<file path="config.mk">
export PLATFORM = asap7
export DESIGN_NAME = fb_draw_engine
export DESIGN_NICKNAME = d
export VERILOG_FILES = /design/src/rtl/fb_draw_engine.sv
export SDC_FILE = /design/constraint.sdc
export NUM_CORES = 1
export LEC_CHECK = 0
export BUFFER_PORTS_ARGS = -buffer_cell BUFx2_ASAP7_75t_R
export CORE_ASPECT_RATIO = 2
export CORE_UTILIZATION = 55
export CORNER = BC
export CTS_CLUSTER_DIAMETER = 50
export CTS_CLUSTER_SIZE = 16
export DETAILED_ROUTE_END_ITERATION = 8
export GPL_TIMING_DRIVEN = 0
export PLACE_DENSITY = 0.75
export SLEW_MARGIN = 15
export SYNTH_ARGS = -nofsm -noshare
export SYNTH_HDL_FRONTEND = slang
export SYNTH_SLANG_ARGS = --single-unit
export TNS_END_PERCENT = 1
</file>
<file path="constraint.sdc">
# times in ps, capacitances in fF
create_clock -name clk -period 1540 [get_ports clk]
set_input_delay 154 -clock clk [delete_from_list [all_inputs] [get_ports clk]]
set_output_delay 154 -clock clk [all_outputs]
set_load 0.5 [all_outputs]
</file>
<file path="src/rtl/fb_draw_engine.sv">
// -----------------------------------------------------------------------------
// fb_draw_engine
//   Command-driven write engine for the framebuffer BRAM write port.
//   A requester issues plot / filled-rectangle / clear commands through a
//   valid/ready handshake. The engine turns each command into a stream of
//   registered (fb_addr, fb_data, fb_we) writes, one pixel per clock, with
//   per-command clipping to the framebuffer bounds.
//
// Ports
//   clk        system clock (the only clock)
//   reset_n    synchronous, active-low reset
//   cmd_valid  command present
//   cmd_ready  engine accepts a command this cycle
//   cmd_op     00 plot, 01 rect fill, 10 clear, 11 reserved (no-op)
//   cmd_x0/y0  plot point / rect corner A
//   cmd_x1/y1  rect corner B (ignored for other ops)
//   cmd_color  pixel value written
//   fb_addr    BRAM write address (y*FB_WIDTH + x), registered
//   fb_data    BRAM write data, registered
//   fb_we      BRAM write enable, registered
//   busy       multi-cycle fill in progress
//   done       one-cycle pulse coinciding with the final write of a command
// -----------------------------------------------------------------------------
module fb_draw_engine #(
  parameter int FB_WIDTH  = 640,
  parameter int FB_HEIGHT = 480,
  parameter int FB_SIZE   = FB_WIDTH * FB_HEIGHT,
  parameter int FB_ADDRW  = $clog2(FB_SIZE),
  parameter int FB_DATAW  = 1,
  parameter int COORDW    = 10
) (
  input  logic                clk,
  input  logic                reset_n,
  input  logic                cmd_valid,
  output logic                cmd_ready,
  input  logic [1:0]          cmd_op,
  input  logic [COORDW-1:0]   cmd_x0,
  input  logic [COORDW-1:0]   cmd_y0,
  input  logic [COORDW-1:0]   cmd_x1,
  input  logic [COORDW-1:0]   cmd_y1,
  input  logic [FB_DATAW-1:0] cmd_color,
  output logic [FB_ADDRW-1:0] fb_addr,
  output logic [FB_DATAW-1:0] fb_data,
  output logic                fb_we,
  output logic                busy,
  output logic                done
);

  typedef enum logic {IDLE, FILL} state_t;

  localparam logic [2:0] OP_PLOT = 3'd0;

  // Coordinates are widened by one bit so that bound compares never wrap.
  localparam logic [COORDW:0]   W_LIM  = (COORDW+1)'(FB_WIDTH);
  localparam logic [COORDW:0]   H_LIM  = (COORDW+1)'(FB_HEIGHT);
  localparam logic [COORDW:0]   X_MAX  = (COORDW+1)'(FB_WIDTH - 1);
  localparam logic [COORDW:0]   Y_MAX  = (COORDW+1)'(FB_HEIGHT - 1);
  localparam logic [FB_ADDRW-1:0] W_ADDR = FB_ADDRW'(FB_WIDTH);

  state_t              state_reg, state_next;
  logic [COORDW:0]     x_reg, x_next;        // column of the pixel on fb_addr
  logic [COORDW:0]     y_reg, y_next;        // row of the pixel on fb_addr
  logic [COORDW:0]     xl_reg, xl_next;      // fill window, inclusive
  logic [COORDW:0]     xh_reg, xh_next;
  logic [COORDW:0]     yh_reg, yh_next;
  logic [FB_ADDRW-1:0] row_base_reg, row_base_next;  // address of (0, y_reg)
  logic [FB_ADDRW-1:0] fb_addr_reg, fb_addr_next;
  logic [FB_DATAW-1:0] fb_data_reg, fb_data_next;
  logic                fb_we_reg, fb_we_next;
  logic                done_reg, done_next;

  // ---- command decode (only meaningful on the accept cycle) ----
  logic [COORDW:0]     x0_w, y0_w, x1_w, y1_w;
  logic [COORDW:0]     rxl, rxh, ryl, ryh, rxh_c, ryh_c;
  logic [COORDW:0]     sxl, sxh, syl, syh;
  logic [COORDW:0]     ax, ay;
  logic                is_clear, rect_hit, plot_hit, accept;
  logic [FB_ADDRW-1:0] acc_row_base;

  assign x0_w = {1'b0, cmd_x0};
  assign y0_w = {1'b0, cmd_y0};
  assign x1_w = {1'b0, cmd_x1};
  assign y1_w = {1'b0, cmd_y1};

  // Normalise corners, then clip the high edge to the framebuffer.
  assign rxl   = (x0_w < x1_w) ? x0_w : x1_w;
  assign rxh   = (x0_w < x1_w) ? x1_w : x0_w;
  assign ryl   = (y0_w < y1_w) ? y0_w : y1_w;
  assign ryh   = (y0_w < y1_w) ? y1_w : y0_w;
  assign rxh_c = (rxh > X_MAX) ? X_MAX : rxh;
  assign ryh_c = (ryh > Y_MAX) ? Y_MAX : ryh;

  assign rect_hit = (rxl < W_LIM) && (ryl < H_LIM);
  assign plot_hit = (x0_w < W_LIM) && (y0_w < H_LIM);
  assign is_clear = (cmd_op == 2'b10);

  // A clear is simply a fill of the whole framebuffer window.
  assign sxl = is_clear ? '0    : rxl;
  assign sxh = is_clear ? X_MAX : rxh_c;
  assign syl = is_clear ? '0    : ryl;
  assign syh = is_clear ? Y_MAX : ryh_c;

  // Starting pixel of the command; the only multiply in the engine.
  assign ax = ({1'b0, cmd_op} == OP_PLOT) ? x0_w : sxl;
  assign ay = ({1'b0, cmd_op} == OP_PLOT) ? y0_w : syl;
  assign acc_row_base = FB_ADDRW'(ay) * W_ADDR;

  assign cmd_ready = reset_n && (state_reg == IDLE);
  assign accept    = cmd_valid && cmd_ready;

  // ---- next-state / output logic ----
  always_comb begin
    state_next    = state_reg;
    x_next        = x_reg;
    y_next        = y_reg;
    xl_next       = xl_reg;
    xh_next       = xh_reg;
    yh_next       = yh_reg;
    row_base_next = row_base_reg;
    fb_addr_next  = fb_addr_reg;
    fb_data_next  = fb_data_reg;
    fb_we_next    = 1'b0;
    done_next     = 1'b0;

    case (state_reg)
      IDLE: begin
        if (accept) begin
          fb_data_next = cmd_color;
          fb_addr_next = acc_row_base + FB_ADDRW'(ax);
          done_next    = 1'b1;
          case (cmd_op)
            2'b00: fb_we_next = plot_hit;
            2'b01, 2'b10: begin
              if (is_clear || rect_hit) begin
                state_next    = FILL;
                fb_we_next    = 1'b1;
                x_next        = sxl;
                y_next        = syl;
                xl_next       = sxl;
                xh_next       = sxh;
                yh_next       = syh;
                row_base_next = acc_row_base;
                // A 1x1 window finishes on its first write.
                done_next     = (sxl == sxh) && (syl == syh);
              end
            end
            default: ;  // reserved op: accepted, nothing written
          endcase
        end
      end

      FILL: begin
        // fb_addr currently shows pixel (x_reg, y_reg); advance to the next.
        if ((x_reg == xh_reg) && (y_reg == yh_reg)) begin
          state_next = IDLE;
        end else if (x_reg == xh_reg) begin
          fb_we_next    = 1'b1;
          x_next        = xl_reg;
          y_next        = y_reg + 1'b1;
          row_base_next = row_base_reg + W_ADDR;
          fb_addr_next  = row_base_reg + W_ADDR + FB_ADDRW'(xl_reg);
          done_next     = (xl_reg == xh_reg) && ((y_reg + 1'b1) == yh_reg);
        end else begin
          fb_we_next   = 1'b1;
          x_next       = x_reg + 1'b1;
          fb_addr_next = fb_addr_reg + 1'b1;
          done_next    = ((x_reg + 1'b1) == xh_reg) && (y_reg == yh_reg);
        end
      end

      default: state_next = IDLE;
    endcase
  end

  always_ff @(posedge clk) begin
    if (!reset_n) begin
      state_reg    <= IDLE;
      x_reg        <= '0;
      y_reg        <= '0;
      xl_reg       <= '0;
      xh_reg       <= '0;
      yh_reg       <= '0;
      row_base_reg <= '0;
      fb_addr_reg  <= '0;
      fb_data_reg  <= '0;
      fb_we_reg    <= 1'b0;
      done_reg     <= 1'b0;
    end else begin
      state_reg    <= state_next;
      x_reg        <= x_next;
      y_reg        <= y_next;
      xl_reg       <= xl_next;
      xh_reg       <= xh_next;
      yh_reg       <= yh_next;
      row_base_reg <= row_base_next;
      fb_addr_reg  <= fb_addr_next;
      fb_data_reg  <= fb_data_next;
      fb_we_reg    <= fb_we_next;
      done_reg     <= done_next;
    end
  end

  assign fb_addr = fb_addr_reg;
  assign fb_data = fb_data_reg;
  assign fb_we   = fb_we_reg;
  assign done    = done_reg;
  assign busy    = (state_reg == FILL);

endmodule

</file>
; After elaboration in Yosys (flattened, before gate mapping)
; Index checks and enable logic that the tools add are counted.
[totals]
register_bits = 97
in_bits = 46
out_inout_bits = 24
wordCells = 105
[op_classes]
n_addsub = 6
n_mul = 1
magnitude_cmp = 8
n_eq_ne = 14
muxes = 48
bitwise = 1
n_reduce_logical = 16
[ops]
columns = operator, n
row1 = $mux W19, 8
row2 = $mux W10, 12
row3 = $mux W11, 10
row4 = $pmux W19 S2, 2
row5 = $eq A11 B11 Y1, 5
row6 = $pmux W11 S2, 2
row7 = $add A11 B1 Y11 const B, 2
row8 = $eq A10 B10 Y1, 2
row9 = $lt A10 B10 Y1, 2
row10 = $lt A10 B10 Y1 const B, 2
row11 = $lt A10 B9 Y1 const B, 2
row12 = $add A19 B1 Y19 const B, 1
row13 = $add A19 B10 Y19, 1
row14 = $add A19 B10 Y19 const B, 1
row15 = $add A19 B11 Y19, 1
row16 = $mul A10 B3 Y12 const B, 1
row17 = $gt A10 B10 Y1 const B, 1
row18 = $gt A10 B9 Y1 const B, 1
row19 = $mux W1, 10
row20 = $logic_and A1 B1 Y1, 8
row21 = $pmux W1 S2, 4
row22 = $reduce_and A4 Y1, 2
row23 = $ne A2 B1 Y1 const B, 3
row24 = $reduce_and A5 Y1, 1
row25 = other kinds (8), 10

; Longest topological paths before layout
; Gate-level depths: netlist of the first run.
[depth]
depth_word = 11
mapped_depth = 22
ltp_nobuf = 21

; Least setup slack after synthesis of the first run
; OpenSTA, ideal clock, no wires.
[synth_path]
kind = input to register
from = in cmd_x1[0]
to = reg fb_addr_reg[18], in the netlist fb_addr[18]
setup_time_ps = 14.9
t_arrival_ps = 592.6
required_ps = 1525.1
path_slack_ps = 932.5
path_stages = 22
path_buffers = 1
cell_sequence = INVx1 OA31x2 OA22x2 OA22x2 OA21x2 OA22x2 OAI21x1 AND3x1 BUFx2 AO21x1 AO22x1 AND2x2 FAx1 OR2x2 OR2x2 OA211x2 OR4x1 AO221x2 AOI221x1 OA21x2 AND3x1 OR3x2
[synth_between]
elab_chain_len = 7
[synth_lines]
columns = element, line
row1 = "start, declared", 39  ; input logic [COORDW-1:0] cmd_x1,
row2 = $lt A10 B10 Y1, 86  ; assign rxl = (x0_w < x1_w) ? x0_w : x1_w;
row3 = $mux W10 *, 86
row4 = $mux W10 *, 98  ; assign sxl = is_clear ? '0 : rxl;
row5 = $mux W10 *, 104  ; assign ax = ({1'b0, cmd_op} == OP_PLOT) ? x0_w : sxl;
row6 = $add A19 B10 Y19 *, 129  ; fb_addr_next = acc_row_base + FB_ADDRW'(ax);
row7 = $mux W19 *, 127  ; if (accept) begin
row8 = $pmux W19 S2 *, 125  ; case (state_reg)
row9 = "end signal, assigned", 196  ; fb_addr_reg <= fb_addr_next;
row10 = "end, declared", 67  ; logic [FB_ADDRW-1:0] fb_addr_reg, fb_addr_next;
; Every way passes the cells marked *; elsewhere a longest branch is shown, timed or not. The select of a mux whose other input is x is not followed.
; A chain may end at the register's enable or synchronous reset.

; Final worst setup path of the first run
[layout_path]
from = in cmd_x1[0]
to = reg fb_addr_reg[16], in the netlist fb_addr[16]
; Same word-level chain as after synthesis.

==> results of run 1 <==
## power by group
| part | total [µW] | switching (µW) | internal, µW |
|---|---|---|---|
| sequential | 103 | 7.97 | 95.0 |
| clock | 77.4 | 38.5 | 38.9 |
| combinational | 175 | 86.9 | 87.8 |
| total | 355 | 133 | 222 |
## how the worst max path moves through the flow
stage	endpoint	startpoint	slack, ps	cells past startpoint
detailed placement	fb_addr[18]$_SDFFE_PN0P_	cmd_x1[0]	880	23
global route	fb_addr[18]$_SDFFE_PN0P_	cmd_x1[0]	919	23
global placement	fb_addr[18]$_SDFFE_PN0P_	cmd_x1[0]	884	23
CTS	fb_addr[16]$_SDFFE_PN0P_	cmd_x1[0]	931	23
finish	fb_addr[16]$_SDFFE_PN0P_	cmd_x1[0]	927	23
floorplan	fb_addr[18]$_SDFFE_PN0P_	cmd_x1[0]	932	22
## cells in the final DEF, fill, tap and decap left out, types with 67 or more instances in the layout
| master | count |
|---|---|
| AND3x1 | 76 |
| AO21x1 | 93 |
| OR3x1 | 67 |
| INVx1 | 96 |
| OA211x2 | 75 |
| AND2x2 | 94 |
| XNOR2x2 | 77 |
| BUFx2 | 124 |
| NAND2x1 | 90 |
| DFFHQNx1 | 86 |
## per-stage QoR
step | cells | hold slack (ps) | utilization [%]
3_5_place_dp | 1423 | 47.3 | 59.3
6_report | 1439 | 47.9 | 60.7
4_1_cts | 1439 | 48.2 | 60.7
2_1_floorplan | 1198 | 45.2 | -
3_3_place_gp | 1423 | 47.0 | 59.3
5_1_grt | 1439 | 49.7 | 60.7
## Yosys cell counts (11+ instances only)
| cell | n |
|---|---|
| AND2x2 | 94 |
| AND3x1 | 76 |
| AO21x1 | 93 |
| AO221x1 | 12 |
| AO32x1 | 18 |
| AOI211x1 | 19 |
| AOI21x1 | 18 |
| BUFx2 | 65 |
| BUFx6f | 11 |
| DFFHQNx1 | 86 |
| INVx1 | 96 |
| NAND2x1 | 90 |
| NOR2x1 | 50 |
| OA211x2 | 75 |
| OA21x2 | 56 |
| OAI21x1 | 25 |
| OR2x2 | 21 |
| OR3x1 | 67 |
| OR4x1 | 12 |
| XNOR2x2 | 77 |
| XOR2x2 | 30 |
## logic make-up (layout without fill, tap and decap cells)
group / count (synthesis) / after routing
xor gates and xnor gates: 112 / 112
and+or+nand+nor: 445 / 445
DFF: 86 / 86
AOI/OAI and AO/OA: 369 / 369
buffers and inverters: 179 / 254
adders and majority gates: 7 / 7
## layer usage
metal,up-vias,wire [µm]
M1,4366,-
M3,674,2230
M5,0,173
M6,0,0
M7,-,0
M4,100,258
M2,6393,1120
## cell type report
class	count	area, µm²	share of cell area, %
Buffer	83	7.16	4.69
Clock buffer	10	2.01	1.32
Clock inverter	6	1.53	1.00
Inverter	96	4.20	2.75
Multi-Input combinational cell	933	104	67.8
Sequential cell	86	25.1	16.4
Tap cell	166	4.84	3.17
Timing Repair Buffer	59	4.30	2.82
## worst reg2reg max path: stages, from the launching register on
cell	delay, ps
DFFHQNx1	53
OR4x1	37
OR2x2	24
OR3x1	30
OR3x1	32
OR3x1	30
OR2x2	24
OR3x1	31
OR2x2	22
OR3x1	28
NOR2x1	12
XNOR2x2	25
OA21x2	16
OA211x2	22
OR3x2	23
==> out/results.ini, run 1 <==
[worst_hold_path]
holdPathStages=1
min_path_type=flop to flop
start_point_of_the_worst_hold_path=fb_addr[17]$_SDFFE_PN0P_
worstHoldEndpoint=fb_addr[17]$_SDFFE_PN0P_

[floorplan]
die_h_um=24.6
floorplan.die_area_um2=326
start_util_pct=55.6
core.rowCount=83
chipWidth_um=13.3
core_area_um2=252
io_pins=70

[worst_setup_path]
cp_slowest_stage_delay_ps=33
critPathBufInv=3
crit_chain=BUFx2 > INVx1 > OA31x2 > OA22x2 > OA22x2 > OA21x2 > OA22x2 > OAI21x1 > AND3x1 > BUFx2 > AO21x1 > AO22x1 > AND2x2 > FAx1 > OR2x2 > OR2x2 > OA211x2 > OR4x1 > AO221x2 > AO21x2 > XNOR2x1 > OA211x2 > OA21x2
timing.critical_path.arrival_ps=652
setup.reg_to_reg.worst_slack_ps=1131
worst_path_class_setup=input pin to flop
worst_r2r_endpoint=fb_addr[18]$_SDFFE_PN0P_
crit-reg2reg-launch=fb_addr[0]$_SDFFE_PN0P_
critPathMaxFanout=10
crit_required_ps=1579
worstSetupEndpointType=flop
setup.worst_path.start_class=input pin
timing.critical_path.max_delay_family=compound AO/OA/AOI/OAI gates
reg2reg_depth=14
worst_path_most_repeated_cell=OA22x2
cpMaxStageDelayCell=AO221x2

[logic_synthesis]
synth_top_cells_by_area=DFFHQNx1 (18%), XNOR2x2 (8.8%), OA211x2 (6.2%)
synth_top_area_share_pct=17.9
combinational_family_with_the_most_area_after_synthesis=compound AO/OA/AOI/OAI gates
compound_cell_area_share_of_the_yosys_netlist_pct=31.3
synth_simple_gate_area_share_pct=28.9
yosys_warning_count=1
synth.yosys.seq_area_share_pct=17.9
synthDistinctLibCells=53
syn-cell-area_um2=140
ys.flop_type=DFFHQNx1
yosys.area_share.adder_pct=0.864
yosys.area.top_type=DFFHQNx1
synth_cells=1198
ys_async_sr_fraction_pct=0
synth.avg_cell_area_um2=0.117
yosys_register_bits=86
post_synth_xor_area_fraction_pct=12.9
synth_fp_nets=1248

[route]
drt_pre_antenna_iters=4
route.final.wire_length_um=3780
drc=0
drc_violation_total_after_the_first_tritonroute_iteration=239
avgRoutedWirePerCell_um=2.62
detail_route.vias_per_cell=8.01
detail-route-antenna-nets=0
dr_total_vias=11500

[cts]
clkSinkCount=86
worst_skew_pair.late_latency_ps=45
post_cts.resized_instances=0
worst_setup_hold_path_clk_slew_ps=14
numCtsBuffers=9
cts_hold_bufs=0
clock_tree.root_cell=BUFx8
cts_setup_buffers=0
clk_path_buf_depth=2
cts-htree-levels=3
tritoncts=done

[sta]
max_slew_margin_pct=77.0
fin_crit_ps=613
clock.fmax_mhz=1630
final_max_slew_viol_count=0
worstMarginPinSlew_ps=73.6
hold_viol_final=0
final.setup.worst_slack_ps=927
setup_viol=0
setup-tns-final_ps=0
fin_worst_skew_ps=4.29
grt_setup_unrepaired=no
fin_crit_sh_pct=39.8

[global_route]
first_global_vias=10700
grt_pass1_wl_um=5680
gr-usage-all-layers_pct=13.9
grt_max_degree=18
m2_capacity_usage_during_global_routing_pct=24.3
m4_usage_pct=1.96
groute.layer.m3.usage_pct=34.6
gr-max-usage-layer=M3
overflow=0

[place]
dp_hpwl_um=3100
placement.cell_area_um2=149
dp_slack_ps=880
port-buffer-count=59
globalplace.congestion=0.625

[power_and_ir_drop]
total_leakage_power_uw=0.103
peakVddDrop_mv=1.69
total_power_uw=355
power_density_mw_per_mm2=2330

[final_layout]
area_growth_syn_to_layout_pct=9.06
post-route-cell-area_um2=153
layout-drive-gt1-share_pct=43.6
n_antenna_cell=0
finish.net_count=1318
number_of_flip_flops_in_the_largest_register=19
fillers=1480

[status]
status=finished, final reports clean

[job]
max_cap_viol_count=0

Power figures use the tool's default switching activity.
==> run 2, diff against run 1 <==
- PLACE_DENSITY: 0.75 -> 0.78
- clock period: 1540 -> 530 ps (I/O delays scaled with it)
==> out/results.ini, run 2 (same netlist as run 1, synthesis figures left out) <==
[sta]
fin_crit_ps=512
hold_viol_final=0  ; unchanged
final.setup.worst_slack_ps=17.7  ; -909 ps
setup_viol=0  ; unchanged
finalHoldWorstSlack_ps=22.0  ; -25.9 ps
clock.fmax_mhz=1950
final_max_slew_viol_count=0  ; unchanged
fin_crit_sh_pct=96.7
fin_worst_skew_ps=4.33  ; +0.0361 ps
worstMarginPinSlew_ps=71.0  ; -2.59 ps
max_slew_margin_pct=77.8  ; +0.81 points
grt_setup_unrepaired=no

[cts]
numCtsBuffers=9  ; unchanged
clkSinkCount=86  ; unchanged
cts_setup_buffers=0  ; unchanged
worst_setup_hold_path_clk_slew_ps=15  ; about the same
cts_hold_bufs=0  ; unchanged
tritoncts=done
clk_path_buf_depth=2  ; unchanged
worst_skew_pair.late_latency_ps=45  ; about the same
post_cts.resized_instances=0  ; unchanged
cts-htree-levels=3  ; unchanged
clock_tree.root_cell=BUFx8

[job]
max_cap_viol_count=0  ; unchanged

[worst_setup_path]
timing.critical_path.arrival_ps=552  ; -101 ps
crit_chain=BUFx2 > INVx1 > OA31x2 > OA22x2 > OA22x2 > OA21x2 > OA22x2 > OAI21x1 > AND3x1 > BUFx2 > AO21x1 > AO22x1 > AND2x2 > FAx1 > OR2x2 > OR2x2 > OA211x2 > OR4x1 > AO221x2 > AO21x2 > XNOR2x1 > OA211x2 > OA21x2
reg2reg_depth=14  ; unchanged
cpMaxStageDelayCell=AND3x1
critPathMaxFanout=10  ; unchanged
worst_path_class_setup=input pin to flop
timing.critical_path.max_delay_family=compound AO/OA/AOI/OAI gates
critPathBufInv=3  ; unchanged
worst_path_most_repeated_cell=OA22x2
cp_slowest_stage_delay_ps=33  ; about the same
worst_r2r_endpoint=fb_addr[18]$_SDFFE_PN0P_
crit-reg2reg-launch=fb_addr[0]$_SDFFE_PN0P_
setup.worst_path.start_class=input pin
setup.reg_to_reg.worst_slack_ps=122  ; -1009 ps
crit_required_ps=570  ; -1010 ps
worstSetupEndpointType=flop

[power_and_ir_drop]
total_leakage_power_uw=0.103  ; about the same
internal-power_uw=656  ; +200%
switching_share_pct=36.5  ; -1.1 points
seq_power_share_pct=28.9  ; about the same
power_switching_uw=377  ; +180%
peakVddDrop_mv=5.22  ; +210%
clock_power_share_pct=22.1  ; +0.3 points
power_density_mw_per_mm2=6800  ; +190%
share_comb_of_total_power_pct=49.0  ; -0.2 points

[global_route]
first_global_vias=10600  ; -0.81%
gr-usage-all-layers_pct=13.6  ; -0.24 points
grt_max_degree=16  ; -2
grt_pass1_wl_um=5570  ; -2.0%
overflow=0  ; unchanged

[final_layout]
number_of_flip_flops_in_the_largest_register=19  ; unchanged
finish.net_count=1318  ; unchanged
area_growth_syn_to_layout_pct=8.51
n_antenna_cell=0  ; unchanged
fillers=1395  ; -5.7%
final_common_cell=BUFx2
commonest_cells_after_routing_fill_and_taps_aside=BUFx2 (124), INVx1 (96), AND2x2 (94), AO21x1 (93), NAND2x1 (90)
layout-drive-gt1-share_pct=43.6  ; unchanged

[floorplan]
core_area_um2=252  ; unchanged
floorplan.die_area_um2=326  ; unchanged
chipWidth_um=13.3  ; unchanged
start_util_pct=55.6  ; unchanged
core.rowCount=83  ; unchanged
die_h_um=24.6  ; unchanged
io_pins=70  ; unchanged

[worst_hold_path]
worstHoldEndpoint=fb_data$_SDFFE_PN0P_
start_point_of_the_worst_hold_path=cmd_color
holdPathStages=2  ; +1
min_path_type=input pin to flop

[route]
drc=0  ; unchanged
drt_pre_antenna_iters=4  ; unchanged
detail_route.vias_per_cell=7.95  ; -0.80%
dr_total_vias=11400  ; -0.80%
route.final.wire_length_um=3740  ; -0.98%
drc_violation_total_after_the_first_tritonroute_iteration=147  ; -38%
detail-route-antenna-nets=0  ; unchanged
avgRoutedWirePerCell_um=2.60  ; -0.98%

[status]
status=finished, final reports clean

[place]
port-buffer-count=59  ; unchanged
dp_hpwl_um=3080  ; -0.89%
dp_slack_ps=-30.1  ; -910 ps
globalplace.congestion=0.635  ; +1.6%

==> run 2: changes by cell type in the layout (fill, tap and decap cells not counted) <==
| cell | change |
|---|---|
| CKINVDCx5p33 | -2 |
| CKINVDCx6p67 | -2 |
| BUFx12 | +1 |
| BUFx4f | +1 |
| INVx5 | +1 |
| INVx6 | +1 |
==> run 2: routing by layer <==
metal | global-route usage (%) | part of all wire [%] | wire, µm | vias to the layer above
M1 | - | - | - | 4363
M2 | 23.7 | 29 | 1070 | 6268
M3 | 32.7 | 57 | 2120 | 671
M4 | 2.28 | 7.9 | 296 | 137
M5 | 6.73 | 6.9 | 257 | 2
M6 | 0 | 0.027 | 1 | 0
M7 | 0 | 0 | 0 | -
==> run 2: per-stage QoR <==
stage	total power (µW)	util (%)	instance area (µm²)	TNS [ps]	cells
global route	1060	60.4	152	0	1439
detailed placement	808	59.3	149	-100	1423
floorplan	733	-	140	0	1198
CTS	1030	60.4	152	0	1439
finish	1030	60.4	152	0	1439
global placement	805	59.3	149	-80.1	1423
==> run 2: power groups by stage <==
stage               combinational (µW)  sequential [µW]  clock [µW]
finish                             506              299         228
global route                       521              300         234
CTS                                502              299         227
detailed placement                 501              307           0
global placement                   498              307           0
floorplan                          429              304           0
==> run 2: worst max-delay path by stage <==
| stage | startpoint | end | slack [ps] | cells past startpoint |
|---|---|---|---|---|
| 2_1_floorplan | cmd_x1[0] | fb_addr[18]$_SDFFE_PN0P_ | 23 | 22 |
| 3_3_place_gp | cmd_x1[0] | fb_addr[18]$_SDFFE_PN0P_ | -25 | 23 |
| 3_5_place_dp | cmd_x1[0] | fb_addr[18]$_SDFFE_PN0P_ | -30 | 23 |
| 4_1_cts | cmd_x1[0] | fb_addr[16]$_SDFFE_PN0P_ | 20 | 23 |
| 5_1_grt | cmd_x1[0] | fb_addr[18]$_SDFFE_PN0P_ | 8 | 23 |
| 6_report | cmd_x1[0] | fb_addr[16]$_SDFFE_PN0P_ | 18 | 23 |
==> run 2: layout make-up <==
class / instances / area, µm² / share of cell area [%]
well taps: 166 / 4.84 / 3.19
plain buffers: 83 / 7.16 / 4.71
multi-input cells: 933 / 104 / 68.2
clock inverters: 4 / 0.408 / 0.269
clock buffers: 12 / 2.36 / 1.55
flip-flops and latches: 86 / 25.1 / 16.5
repair buffers: 59 / 4.30 / 2.83
inverters: 96 / 4.20 / 2.76
==> run 3, diff against run 2 <==
- GPL_TIMING_DRIVEN: 0 -> unset
==> out/results.ini, run 3 (same netlist as run 1, synthesis figures left out) <==
[final_layout]
sequential_cell_area_um2=25.1  ; unchanged
finish.net_count=1268  ; -3.8%
layout-drive-gt1-share_pct=41.2  ; -2.4 points
final_core_utilization_pct=58.5  ; -1.9 points
area_growth_syn_to_layout_pct=5.15
commonest_cells_after_routing_fill_and_taps_aside=INVx1 (96), AND2x2 (94), AO21x1 (93), NAND2x1 (90), DFFHQNx1 (86)
post-route-cell-area_um2=147  ; -3.1%
n_antenna_cell=0  ; unchanged
fillers=1373  ; -1.6%
footprint_of_the_multi_input_gates_um2=104  ; unchanged
final_common_cell=INVx1
number_of_flip_flops_in_the_largest_register=19  ; unchanged

[global_route]
grt_pass1_wl_um=5210  ; -6.5%
grt_max_degree=71  ; +55
gr-usage-all-layers_pct=12.5  ; -1.2 points
overflow=0  ; unchanged
first_global_vias=10300  ; -3.2%

[power_and_ir_drop]
total_power_uw=992  ; -3.9%
power_density_mw_per_mm2=6740  ; -0.86%
peakVddDrop_mv=4.02  ; -23%
total_leakage_power_uw=0.0985  ; -4.5%

[cts]
clkSinkCount=86  ; unchanged
worst_setup_hold_path_clk_slew_ps=14  ; about the same
worst_skew_pair.late_latency_ps=44  ; about the same
cts-htree-levels=3  ; unchanged
cts_hold_bufs=0  ; unchanged
cts_setup_buffers=0  ; unchanged
post_cts.resized_instances=0  ; unchanged
clk_path_buf_depth=2  ; unchanged
numCtsBuffers=9  ; unchanged
clock_tree.root_cell=BUFx8
tritoncts=done

[route]
route.final.wire_length_um=3420  ; -8.7%
drc=0  ; unchanged
route.m4.wl_um=250  ; -16%
wl_m3_um=1930  ; -9.1%
top_metal_layer_carrying_routed_signals=M5
detail-route-antenna-nets=0  ; unchanged
wl_m2_um=1010  ; -5.8%
avgRoutedWirePerCell_um=2.46  ; -5.3%
drt_pre_antenna_iters=4  ; unchanged
detail_route.vias_per_cell=7.92  ; -0.38%
drc_violation_total_after_the_first_tritonroute_iteration=264  ; +80%
dr_total_vias=11000  ; -3.9%

[worst_setup_path]
critPathMaxFanout=10  ; unchanged
worstSetupEndpointType=flop
cp-startpoint=cmd_y0[8]
crit_required_ps=558  ; -12 ps
timing.critical_path.arrival_ps=503  ; -49 ps
crit-reg2reg-launch=fb_addr[0]$_SDFFE_PN0P_
setup.worst_path.start_class=input pin
worst_path_class_setup=input pin to flop

[place]
placement.cell_area_um2=145  ; -2.9%
dp_hpwl_um=2710  ; -12%
globalplace.congestion=0.598  ; -5.7%
port-buffer-count=69  ; +17%

[sta]
fin_crit_ps=475  ; -37.3 ps
max_slew_margin_pct=37.1  ; -41 points
fin_crit_sh_pct=89.6  ; -7.0 points
fin_worst_skew_ps=4.25  ; -0.0740 ps
setup_viol=0  ; unchanged
hold_viol_final=0  ; unchanged
clock.fmax_mhz=2110  ; +7.9%
finalHoldWorstSlack_ps=23.3  ; +1.33 ps
grt_setup_unrepaired=no
setup-tns-final_ps=0  ; unchanged
final_max_slew_viol_count=0  ; unchanged
worstMarginPinSlew_ps=201  ; +130 ps

[job]
max_cap_viol_count=0  ; unchanged

[floorplan]
die_h_um=24.6  ; unchanged
core.rowCount=83  ; unchanged
start_util_pct=55.6  ; unchanged
core_area_um2=252  ; unchanged
io_pins=70  ; unchanged
chipWidth_um=13.3  ; unchanged
floorplan.die_area_um2=326  ; unchanged

[status]
status=finished, final reports clean

[worst_hold_path]
start_point_of_the_worst_hold_path=cmd_color
min_path_type=input pin to flop

[run 3: routing by layer]
metal	vias to the layer above	global-route usage [%]
M1	4264	-
M2	5988	22.3
M3	645	29.4
M4	97	1.99
M5	0	6.17
M6	0	0
M7	-	0
[run 3: layout make-up]
class | count | share of cell area [%]
Inverter | 96 | 2.85
Tap cell | 166 | 3.29
Multi-Input combinational cell | 933 | 70.4
Clock buffer | 13 | 1.55
Sequential cell | 86 | 17.0
Timing Repair Buffer | 92 | 4.82
Clock inverter | 2 | 0.0990
[run 3: worst paths after layout]
kind / depth (start not counted) / to / slack, ps
min reg2reg: 1 / row_base_reg[13]$_SDFFE_PN0P_ / 48
min: 2 / fb_data$_SDFFE_PN0P_ / 23
max reg2reg: 14 / fb_addr[18]$_SDFFE_PN0P_ / 119
max: 20 / fb_addr[17]$_SDFFE_PN0P_ / 55
[run 3: critical path, stage by stage]
cell and delay [ps]:
BUFx2 22, XNOR2x1 19, OA211x2 35, AO22x2 27, AO21x1 24, OA31x2 20, NAND2x1 22, NAND2x1 18
OR2x2 23, FAx1 23, INVx1 14, AO21x1 21, OR3x1 23, OA221x2 27, NAND3x1 18, AO221x2 33
AOI221x1 18, OA21x2 23, OR3x1 22, AOI221x1 11
[run 3: power breakdown]
part	switching [µW]	internal (µW)	leakage (µW)
registers	28.1	276	0.0141
clock network	91.7	113	0.00210
logic	237	246	0.0823
[run 3: metrics by stage]
| stage | worst slack, ps | instances |
|---|---|---|
| 6_report | 55.0 | 1388 |
| 5_1_grt | 46.4 | 1388 |
| 3_3_place_gp | 20.3 | 1373 |
| 3_5_place_dp | 14.2 | 1373 |
| 4_1_cts | 61.0 | 1388 |
| 2_1_floorplan | 23.5 | 1198 |
